### config.mk
export PLATFORM = asap7
export DESIGN_NAME = booth_mult_arbiter
export DESIGN_NICKNAME = d
export VERILOG_FILES = /design/src/rtl/booth_arb_pkg.sv /design/src/rtl/radix_4_booth.sv /design/src/rtl/rr_arbiter.sv /design/src/rtl/booth_mult_arbiter.sv
export SDC_FILE = /design/constraint.sdc
export NUM_CORES = 1
export LEC_CHECK = 0
export ABC_AREA = 1
export BUFFER_PORTS_ARGS = -buffer_cell BUFx2_ASAP7_75t_R
export CAP_MARGIN = 20
export CORE_MARGIN = 1
export CORE_UTILIZATION = 40
export CORNER = TC
export DETAILED_ROUTE_END_ITERATION = 6
export PLACE_DENSITY = 0.56
export REMOVE_ABC_BUFFERS = 1
export SLEW_MARGIN = 20
export SYNTH_ARGS = -nofsm -noshare
export SYNTH_HDL_FRONTEND = slang
export SYNTH_SLANG_ARGS = --single-unit
### constraint.sdc
# times in ps, capacitances in fF
create_clock -name clk -period 1320 [get_ports clk]
set_clock_uncertainty 15 [all_clocks]
set_input_delay 264 -clock clk [delete_from_list [all_inputs] [get_ports clk]]
set_output_delay 264 -clock clk [all_outputs]
set_load 5 [all_outputs]
### src/rtl/booth_arb_pkg.sv
// booth_arb_pkg: shared FSM state type and ID-width helper for the booth multiplier arbiter
package booth_arb_pkg;

    typedef enum logic [1:0] {
        IDLE = 2'd0,
        MUL  = 2'd1,
        RESP = 2'd2
    } state_t;

    function automatic int id_w(input int nreq);
        return (nreq > 1) ? $clog2(nreq) : 1;
    endfunction

endpackage

### src/rtl/radix_4_booth.sv
// radix_4_booth: combinational signed radix-4 Booth multiplier, full 2*WIDTH product
module radix_4_booth #(
    parameter int WIDTH = 32
) (
    input  logic [WIDTH-1:0]   multiplicand,
    input  logic [WIDTH-1:0]   multiplier,
    output logic [2*WIDTH-1:0] product
);

    // One extra group so odd widths and the top sign bits are always covered
    localparam int NG = WIDTH / 2 + 1;

    logic [2*NG:0]      m_ext;
    logic [2*WIDTH-1:0] a_ext;
    logic [2*WIDTH-1:0] pp;
    logic [2*WIDTH-1:0] acc;

    always_comb begin
        m_ext = {{(2*NG-WIDTH){multiplier[WIDTH-1]}}, multiplier, 1'b0};
        a_ext = {{WIDTH{multiplicand[WIDTH-1]}}, multiplicand};
        acc   = '0;
        pp    = '0;
        for (int j = 0; j < NG; j++) begin
            case (m_ext[2*j +: 3])
                3'b001, 3'b010: pp = a_ext;
                3'b011:         pp = a_ext << 1;
                3'b100:         pp = -(a_ext << 1);
                3'b101, 3'b110: pp = -a_ext;
                default:        pp = '0;
            endcase
            acc = acc + (pp << (2*j));
        end
        product = acc;
    end

endmodule

### src/rtl/rr_arbiter.sv
// rr_arbiter: combinational round-robin pick of the first request at or above ptr, wrapping
module rr_arbiter
    import booth_arb_pkg::*;
#(
    parameter int NREQ = 4
) (
    input  logic [NREQ-1:0]       req,
    input  logic [id_w(NREQ)-1:0] ptr,
    input  logic                  en,
    output logic [NREQ-1:0]       gnt,
    output logic [id_w(NREQ)-1:0] gnt_id
);

    localparam int ID_W = id_w(NREQ);

    logic [ID_W-1:0] idx;
    logic            found;

    always_comb begin
        gnt    = '0;
        gnt_id = '0;
        found  = 1'b0;
        idx    = '0;
        for (int k = 0; k < NREQ; k++) begin
            idx = ID_W'((int'(ptr) + k) % NREQ);
            if (en && !found && req[idx]) begin
                found    = 1'b1;
                gnt[idx] = 1'b1;
                gnt_id   = idx;
            end
        end
    end

endmodule

### src/rtl/booth_mult_arbiter.sv
// booth_mult_arbiter: round-robin sharing of one Booth multiplier among NREQ requesters
module booth_mult_arbiter
    import booth_arb_pkg::*;
#(
    parameter int               WIDTH        = 32,
    parameter int               NREQ         = 4,
    parameter logic [WIDTH-1:0] MULTIPLICAND = 32'h55555555
) (
    input  logic                    clk,
    input  logic                    rst_n,
    input  logic [NREQ-1:0]         req_valid,
    input  logic [NREQ*WIDTH-1:0]   req_data,
    output logic [NREQ-1:0]         req_ready,
    output logic                    rsp_valid,
    input  logic                    rsp_ready,
    output logic [id_w(NREQ)-1:0]   rsp_id,
    output logic [2*WIDTH-1:0]      rsp_result,
    output logic                    busy
);

    localparam int ID_W = id_w(NREQ);

    state_t             state, state_nxt;
    logic [WIDTH-1:0]   op_reg;
    logic [ID_W-1:0]    id_reg, ptr, gnt_id;
    logic [2*WIDTH-1:0] res_reg, product;
    logic [NREQ-1:0]    gnt;
    logic               hs;

    // Grants are masked while reset is held so req_ready reads 0 during reset
    rr_arbiter #(.NREQ(NREQ)) u_arb (
        .req    (req_valid),
        .ptr    (ptr),
        .en     (state == IDLE && rst_n),
        .gnt    (gnt),
        .gnt_id (gnt_id)
    );

    radix_4_booth #(.WIDTH(WIDTH)) u_mult (
        .multiplicand (MULTIPLICAND),
        .multiplier   ((state == MUL) ? op_reg : '0),
        .product      (product)
    );

    assign hs = |gnt;

    always_comb begin
        state_nxt = state;
        state_nxt = (state == IDLE && hs)        ? MUL  :
                    (state == MUL)               ? RESP :
                    (state == RESP && rsp_ready) ? IDLE : state;
    end

    always_ff @(posedge clk or negedge rst_n) begin
        if (!rst_n) begin
            state   <= IDLE;
            op_reg  <= '0;
            id_reg  <= '0;
            res_reg <= '0;
            ptr     <= '0;
        end else begin
            state <= state_nxt;
            if (state == IDLE && hs) begin
                op_reg <= req_data[gnt_id*WIDTH +: WIDTH];
                id_reg <= gnt_id;
            end
            if (state == MUL) begin
                res_reg <= product;
                ptr     <= (id_reg == ID_W'(NREQ-1)) ? '0 : id_reg + 1'b1;
            end
        end
    end

    assign req_ready  = gnt;
    assign rsp_valid  = (state == RESP);
    assign rsp_id     = id_reg;
    assign rsp_result = res_reg;
    assign busy       = (state != IDLE);

endmodule

# [Word-level counts from Yosys, hierarchy flattened]
# Index checks and enable logic that the tools add are counted.
[totals] register_bits=102 wordCells=241
[classes] addsub=20 magnitude_cmp=8 n_eq_ne=102 shifts=1 mux=49 n_bitwise=3 n_reduce_logical=53
[op_table] operator="$add 64x64->64" count=16
[op_table] operator="$pmux 62 s4" count=1
[op_table] operator="$pmux 60 s4" count=1
[op_table] operator="$pmux 58 s4" count=1
[op_table] operator="$pmux 56 s4" count=1
[op_table] operator="$pmux 54 s4" count=1
[op_table] operator="$pmux 52 s4" count=1
[op_table] operator="$pmux 50 s4" count=1
[op_table] operator="$pmux 48 s4" count=1
[op_table] operator="$pmux 64 s3" count=1
[op_table] operator="$pmux 46 s4" count=1
[op_table] operator="$pmux 44 s4" count=1
[op_table] operator="$pmux 42 s4" count=1
[op_table] operator="$pmux 40 s4" count=1
[op_table] operator="$pmux 38 s4" count=1
[op_table] operator="$eq 3x3->1 const B" count=48
[op_table] operator="$pmux 36 s4" count=1
[op_table] operator="$pmux 34 s4" count=1
[op_table] operator="$pmux 32 s4" count=1
[op_table] operator="$shiftx 128x8->32" count=1
[op_table] operator="$eq 3x2->1 const B" count=32
[op_table] operator="$reduce_or 2->1" count=32
[op_table] operator="$eq 3x1->1 const B" count=16
[op_table] operator="$mux 32" count=1
[op_table] operator="18 further kinds" count=73

# [Longest topological paths before layout]
# Gate-level depths: netlist of run 1.
[logic_depth] word_depth=21 mapped_depth=37

# [Hierarchy]
# From an unflattened synthesis of run 1, not the netlist that was laid out.
[unflattened] cells_unflattened=4911 area_unflattened_um2=539.212
[modules_own_cells] module="radix_4_booth" n_inst=1 cells_per_inst=4094 area_per_inst_um2=434.367 seq_area_each_um2=0.000
[modules_own_cells] module="booth_mult_arbiter" n_inst=1 cells_per_inst=731 area_per_inst_um2=95.470 seq_area_each_um2=38.666
[modules_own_cells] module="rr_arbiter" n_inst=1 cells_per_inst=86 area_per_inst_um2=9.375 seq_area_each_um2=0.000

# [Least setup slack after synthesis of run 1]
# OpenSTA, ideal clock, no wires.
[synth_timing] path_type="register to register" from="register state[0]" to="register res_reg[57] (netlist: rsp_result[57])" arrival_ps=1127.3 t_required_ps=1276.7 setup_slack_ps=149.3 path_stages_with_launch=30 path_buffers=1 period_less_slack_ps=1170.7 cell_sequence="DFFASRHQNx1 INVx1 BUFx2 AND3x1 INVx1 AO21x1 INVx1 AO21x1 OA21x2 FAx1 INVx1 FAx1 INVx1 FAx1 INVx1 FAx1 XOR2x2 AND2x2 FAx1 INVx1 AO32x1 AO21x1 INVx1 NAND2x1 NAND2x1 AOI21x1 AND2x2 AO21x1 XNOR2x2 OAI21x1"
[synth_via] elab_chain_len=21
[synth_lines] element="from (decl)" line="booth_mult_arbiter.sv:23" text="state_t state, state_nxt;"
[synth_lines] element="from (signal assigned)" line="booth_mult_arbiter.sv:62" text="state <= state_nxt;"
[synth_lines] element="$eq 2x1->1 *" line="booth_mult_arbiter.sv:41, booth_mult_arbiter.sv:67"
[synth_lines] element="$mux 32" line="booth_mult_arbiter.sv:41" text=".multiplier ((state == MUL) ? op_reg : '0),"
[synth_lines] element="$eq 3x3->1, or another cell as far along" line="radix_4_booth.sv:24" text="case (m_ext[2*j +: 3])"
[synth_lines] element="$reduce_or 2->1" line="radix_4_booth.sv:24"
[synth_lines] element="$pmux 62 s4" line="radix_4_booth.sv:24"
[synth_lines] element="$add 64x64->64 (16 in a row)" line="radix_4_booth.sv:31" text="acc = acc + (pp << (2*j));"
[synth_lines] element="to (signal assigned)" line="booth_mult_arbiter.sv:68" text="res_reg <= product;"
[synth_lines] element="to (decl)" line="booth_mult_arbiter.sv:26" text="logic [2*WIDTH-1:0] res_reg, product;"
# Every way passes the cells marked *; elsewhere a longest branch is shown, timed or not.
# A chain may end at the register's enable or synchronous reset.

# [Final worst setup path of run 1]
[layout_timing] from="register state[0]" to="register res_reg[60] (netlist: rsp_result[60])"
# Same word-level chain as after synthesis.

==> results of run 1 <==
## kinds of logic (layout without fill, tap and decap cells)
family / after synthesis / count (layout) / synth area share (%)
AOI/OAI and AO/OA: 493 / 493 / 16.00
adders and majority gates: 386 / 386 / 24.65
xor gates and xnor gates: 261 / 261 / 13.55
buffers and inverters: 886 / 1044 / 13.43
other: 1 / 102 / 0.01411
and+or+nand+nor: 688 / 688 / 19.88
DFF: 102 / 102 / 12.48
## per-layer routing
layer  GRT usage (%)  wire [um]  up-vias
M7                 0          0        -
M6                 0          1        0
M5             1.261         90        2
M4             2.703        665       91
M3             19.14       3339     1138
M2             23.32       2714    12250
M1                 -          -     8017
## critical path: cells and delay by family, from the launching register on
kind / cells / cell delay (ps)
compound gates: 5 / 132
xor+xnor: 3 / 118
fa+ha+maj: 4 / 358
buf+inv: 7 / 223
flops: 1 / 86
simple gates: 10 / 262
## worst paths after layout
check,from,endpoint,slack [ps]
worst max-delay path,state[0]$_DFFE_PN0P_,rsp_result[60]$_DFFE_PN0P_,97
worst min register to register,rsp_result[33]$_DFFE_PN0P_,rsp_result[33]$_DFFE_PN0P_,42
worst min-delay path,rsp_result[33]$_DFFE_PN0P_,rsp_result[33]$_DFFE_PN0P_,42
min in group asynchronous,rst_n,ptr[0]$_DFFE_PN0P_,196
max in group asynchronous,rst_n,rsp_result[44]$_DFFE_PN0P_,978
worst max register to register,state[0]$_DFFE_PN0P_,rsp_result[60]$_DFFE_PN0P_,97
## area by class of cell
type	instances	area, um2	area share (%)
Clock buffer	10	1.750	0.5213
Clock inverter	6	1.327	0.3953
Inverter	799	35.12	10.46
Multi-Input combinational cell	1828	229.6	68.40
Sequential cell	102	38.67	11.52
Tap cell	256	7.465	2.224
Tie cell	102	4.461	1.329
Timing Repair Buffer	229	17.28	5.148
## through the flow
step	utilization (%)	instances	hold WS [ps]
3_5_place_dp	43.51	3316	43.04
4_1_cts	43.91	3332	42.63
2_1_floorplan	-	2831	39.80
6_report	43.91	3332	41.60
3_3_place_gp	43.48	3314	42.33
5_1_grt	43.91	3332	44.99
## cell usage in the layout (no fill, tap or decap), types with 3 or more instances in the layout
master	synthesis	final
AND2x4	3	3
FAx1	353	353
AND2x2	168	168
NAND2x2	5	5
AO221x1	7	7
XNOR2x2	30	30
OAI21x1	65	65
BUFx3	2	20
OR3x1	43	43
OA21x2	34	34
NAND3x1	4	4
BUFx6f	2	4
MAJx2	33	33
AO21x1	269	269
XOR2x1	9	9
INVx2	4	5
AND3x1	99	99
BUFx8	0	10
AOI21x1	78	78
OR2x2	10	10
NAND2x1	132	132
OA211x2	35	35
TIEHIx1	1	102
INVx1	792	791
DFFASRHQNx1	102	102
XOR2x2	222	222
NOR3x1	4	4
BUFx2	83	205
NOR2x1	212	212
==> flow_summary.json, run 1 <==
{
  "status": "complete, no violations",
  "hold_viol": 0,
  "postRouteAntennaNets": 0,
  "numCtsBuffers": 9,
  "gp_congestion": 0.6193,
  "die_area_um2": 890.1,
  "async_reset_ff_share_pct": 100.0,
  "dp_hpwl_mm": 6.086,
  "tns_ps": 0,
  "final_area_um2": 335.6,
  "setup_viol": 0,
  "placed_area_um2": 332.6,
  "path_max_fanout": 22,
  "clk_latency_ps": 63,
  "synth_cell_types": 38,
  "area_growth_pct": 8.304,
  "vias_per_cell": 6.453,
  "slowest_stage": "FAx1",
  "timing.fmax_mhz": 817.9,
  "cts_tree": "built",
  "die_height_um": 29.83,
  "slew_headroom_pct": 13.18,
  "yosysMostFrequentCell": "INVx1",
  "grt_first_pass_wirelength_mm": 11.01,
  "ys_top_cells_by_count": "INVx1, FAx1, AO21x1, XOR2x2, NOR2x1",
  "clockRootBuffer": "BUFx8",
  "cts.sinks": 102,
  "post_drt_wl_per_cell_um": 2.044,
  "critPathMostFrequentCell": "INVx1",
  "required_ps": 1349,
  "drive_gt1_share_pct": 25.88,
  "cts_hold_buf": 0,
  "critPathCaptureType": "register",
  "synth_cells": 2817,
  "synth_area_leaders": "FAx1, DFFASRHQNx1, XOR2x2, INVx1, AO21x1",
  "drt_iter0_drc": 581,
  "num-fill-cells": 4216,
  "finalCritPeriodShare_pct": 92.62,
  "ys.flop_type": "DFFASRHQNx1",
  "synth.cell_area_um2": 309.9,
  "drc": 0,
  "grt_setup_unrepaired": "false",
  "routed_wl_mm": 6.812,
  "post_cts_resize_count": 0,
  "yosysTopAreaCell": "FAx1",
  "ys_seq_elements": 102,
  "path_class": "register to register",
  "cts_buffer_depth": 2,
  "row_count": 102,
  "syn_avg_cell_area_um2": 0.1100,
  "final_max_slew_viol_count": 0,
  "critPathLaunchType": "register",
  "tightest_slew_ps": 277.8,
  "htree_num_levels": 3,
  "gr-usage-all-layers_pct": 9.514,
  "gr-total-overflow": 0,
  "coreArea_um2": 764.4,
  "slowest_delay_ps": 136,
  "start_util_pct": 40.54,
  "first_global_vias": 21190,
  "min_path_type": "register to register",
  "largest_reg_flops": 64,
  "fin_ws_ps": 97.41,
  "clk_pin_slew_worst_paths_ps": 22,
  "vias": 21500,
  "die_w_um": 29.83,
  "fin_nets": 3559,
  "yosysSeqAreaShare_pct": 12.48,
  "ys_warn_count": 1,
  "antenna_cells": 0,
  "cts_setup_buffers": 0,
  "pre_cts_ws_ps": 97.53,
  "cp.arrival_ps": 1251,
  "min_period_ps": 1223,
  "whs_path_depth": 1,
  "port_buffers": 206,
  "drv_cap": 0,
  "top_level_ports": 207,
  "drt_first_pass_iters": 5,
  "synth.top_cell.area_share_pct": 23.25,
  "grt_max_degree": 96,
  "worst_r2r_path_depth": 29
}
Power of run 1 is not shown: default switching activity piles up to over one toggle a cycle in this logic, so the estimate is an artifact.
==> run 2, diff against run 1 <==
--- a/config.mk
+++ b/config.mk
@@ -8,11 +8,13 @@
 export ABC_AREA = 1
 export BUFFER_PORTS_ARGS = -buffer_cell BUFx2_ASAP7_75t_R
 export CAP_MARGIN = 20
+export CELL_PAD_IN_SITES_DETAIL_PLACEMENT = 1
+export CELL_PAD_IN_SITES_GLOBAL_PLACEMENT = 1
 export CORE_MARGIN = 1
-export CORE_UTILIZATION = 40
+export CORE_UTILIZATION = 48
 export CORNER = TC
 export DETAILED_ROUTE_END_ITERATION = 6
-export PLACE_DENSITY = 0.56
+export PLACE_DENSITY = 0.81
 export REMOVE_ABC_BUFFERS = 1
 export SLEW_MARGIN = 20
 export SYNTH_ARGS = -nofsm -noshare
==> constraint.sdc (replaced) <==
# times in ps, capacitances in fF
create_clock -name clk -period 1320 [get_ports clk]
set_clock_uncertainty 15 [all_clocks]
set_input_delay 264 -clock clk [delete_from_list [all_inputs] [get_ports clk]]
set_output_delay 264 -clock clk [all_outputs]
set_load 2 [all_outputs]
==> run 2 against run 1 <==
  * Register-to-register slack got worse by 12 ps
  * Maximum frequency down 1.0%
  * Cell count decreased by 0.69%
  * Via count grew 2.4%
  * Worst hold slack got worse by 0.46 ps
==> flow_summary.json, run 2 (synthesis results as in run 1) <==
{
  "gp_congestion": 0.6158,
  "postRouteAntennaNets": 0,
  "coreArea_um2": 637.3,
  "post_cts_resize_count": 0,
  "drt_iter0_drc": 510,
  "r2r-start": "state[0]$_DFFE_PN0P_",
  "tightest_slew_ps": 239.0,
  "final_max_slew_viol_count": 0,
  "fin_util_pct": 52.49,
  "htree_num_levels": 3,
  "grt_setup_unrepaired": "false",
  "grt_max_degree": 90,
  "grtUsagem2_pct": 26.39,
  "crit_start": "state[0]$_DFFE_PN0P_",
  "dp.cells": 3292,
  "drc": 0,
  "layout_commonest_cell": "INVx1",
  "critPathCaptureType": "register",
  "start_util_pct": 48.63,
  "clk_pin_slew_worst_paths_ps": 22,
  "cts_tree": "built",
  "routed_wl_mm": 7.143,
  "first_global_vias": 22470,
  "die_area_um2": 751.3,
  "cts.sinks": 102,
  "hold_start": "rsp_result[33]$_DFFE_PN0P_",
  "vias": 22010,
  "cts_hold_buf": 0,
  "antenna_cells": 0,
  "gr-total-overflow": 0,
  "cts_buffer_depth": 2,
  "timing.fmax_mhz": 809.7,
  "die_height_um": 27.41,
  "final_cell_mix": "INVx1, FAx1, AO21x1, XOR2x2, NOR2x1",
  "row_count": 93,
  "final_cells": 3309,
  "path_class": "register to register",
  "drive_gt1_share_pct": 25.88,
  "tns_ps": 0,
  "clockRootBuffer": "BUFx8",
  "gr-usage-all-layers_pct": 11.75,
  "critPathLaunchType": "register",
  "finalCritPeriodShare_pct": 93.56,
  "min_path_type": "register to register",
  "drt_first_pass_iters": 6,
  "fin_nets": 3560,
  "grt_first_pass_wirelength_mm": 11.61,
  "min_period_ps": 1235,
  "slew_headroom_pct": 25.31,
  "use_m3_pct": 25.15,
  "post_drt_wl_per_cell_um": 2.159,
  "die_w_um": 27.41,
  "clk_latency_ps": 61,
  "dp_hpwl_mm": 6.416,
  "status": "complete, no violations",
  "grt_use_m4_pct": 3.686,
  "drv_cap": 0,
  "slowest_stage": "FAx1",
  "largest_reg_flops": 64,
  "port_buffers": 206,
  "setup_viol": 0,
  "hold_viol": 0,
  "required_ps": 1344,
  "top_level_ports": 207,
  "vias_per_cell": 6.652,
  "area_growth_pct": 7.951,
  "slowest_delay_ps": 150,
  "grt-busiest-layer": "M2",
  "cp.arrival_ps": 1259,
  "cts_setup_buffers": 0,
  "numCtsBuffers": 9,
  "path_max_fanout": 34
}
-- run 2: cell count changes in the layout (fill, tap and decap cells not counted) --
cell and delta:
INVx6 +1, CKINVDCx10 -1, BUFx10 +1, BUFx3 +1
BUFx2 +1, CKINVDCx5p33 -1, BUFx6f -1, INVx4 -1
-- run 2: area by class of cell --
| class | instances | area [um2] |
|---|---|---|
| clock buffers | 11 | 1.954 |
| clock inverters | 4 | 0.6853 |
| fillers | 4935 | 302.8 |
| inverters | 799 | 35.12 |
| multi-input cells | 1828 | 229.6 |
| flip-flops and latches | 102 | 38.67 |
| well taps | 233 | 6.794 |
| tie cells | 102 | 4.461 |
| repair buffers | 230 | 17.29 |
-- run 2: path summary, 6_finish.rpt --
path / to / cells past startpoint / slack (ps)
min in group asynchronous: rsp_id[1]$_DFFE_PN0P_ / 1 / 201
hold / removal: rsp_result[33]$_DFFE_PN0P_ / 1 / 41
hold reg to reg: rsp_result[33]$_DFFE_PN0P_ / 1 / 41
setup reg to reg: rsp_result[60]$_DFFE_PN0P_ / 30 / 85
max in group asynchronous: rsp_result[34]$_DFFE_PN0P_ / 2 / 960
setup / recovery: rsp_result[60]$_DFFE_PN0P_ / 30 / 85
-- run 2: critical path: cells and delay by family, from the launching register on --
family                   cells  cell delay [ps]
buffers and inverters        6              221
AO/OA/AOI/OAI                7              181
AND/OR/NAND/NOR              7              185
XOR/XNOR                     7              265
adder cells (fa/ha/maj)      3              240
flip-flops                   1               86
-- run 2: routing by layer --
layer	routed length [um]	share of wire [%]
M3	3699	52
M4	796	11
M5	133	1.9
M6	0	0
M7	0	0
M2	2514	35
-- run 2: through the flow --
| step | instance area, um2 | hold slack, ps | setup slack [ps] |
|---|---|---|---|
| detailed placement | 331.7 | 42.41 | 94.04 |
| CTS | 334.4 | 41.78 | 83.40 |
| global placement | 331.7 | 41.69 | 120.9 |
| floorplan | 307.8 | 39.80 | -193.0 |
| global route | 334.5 | 43.09 | 35.39 |
| finish | 334.5 | 41.14 | 84.98 |
Power of run 2 is left out for the same reason.
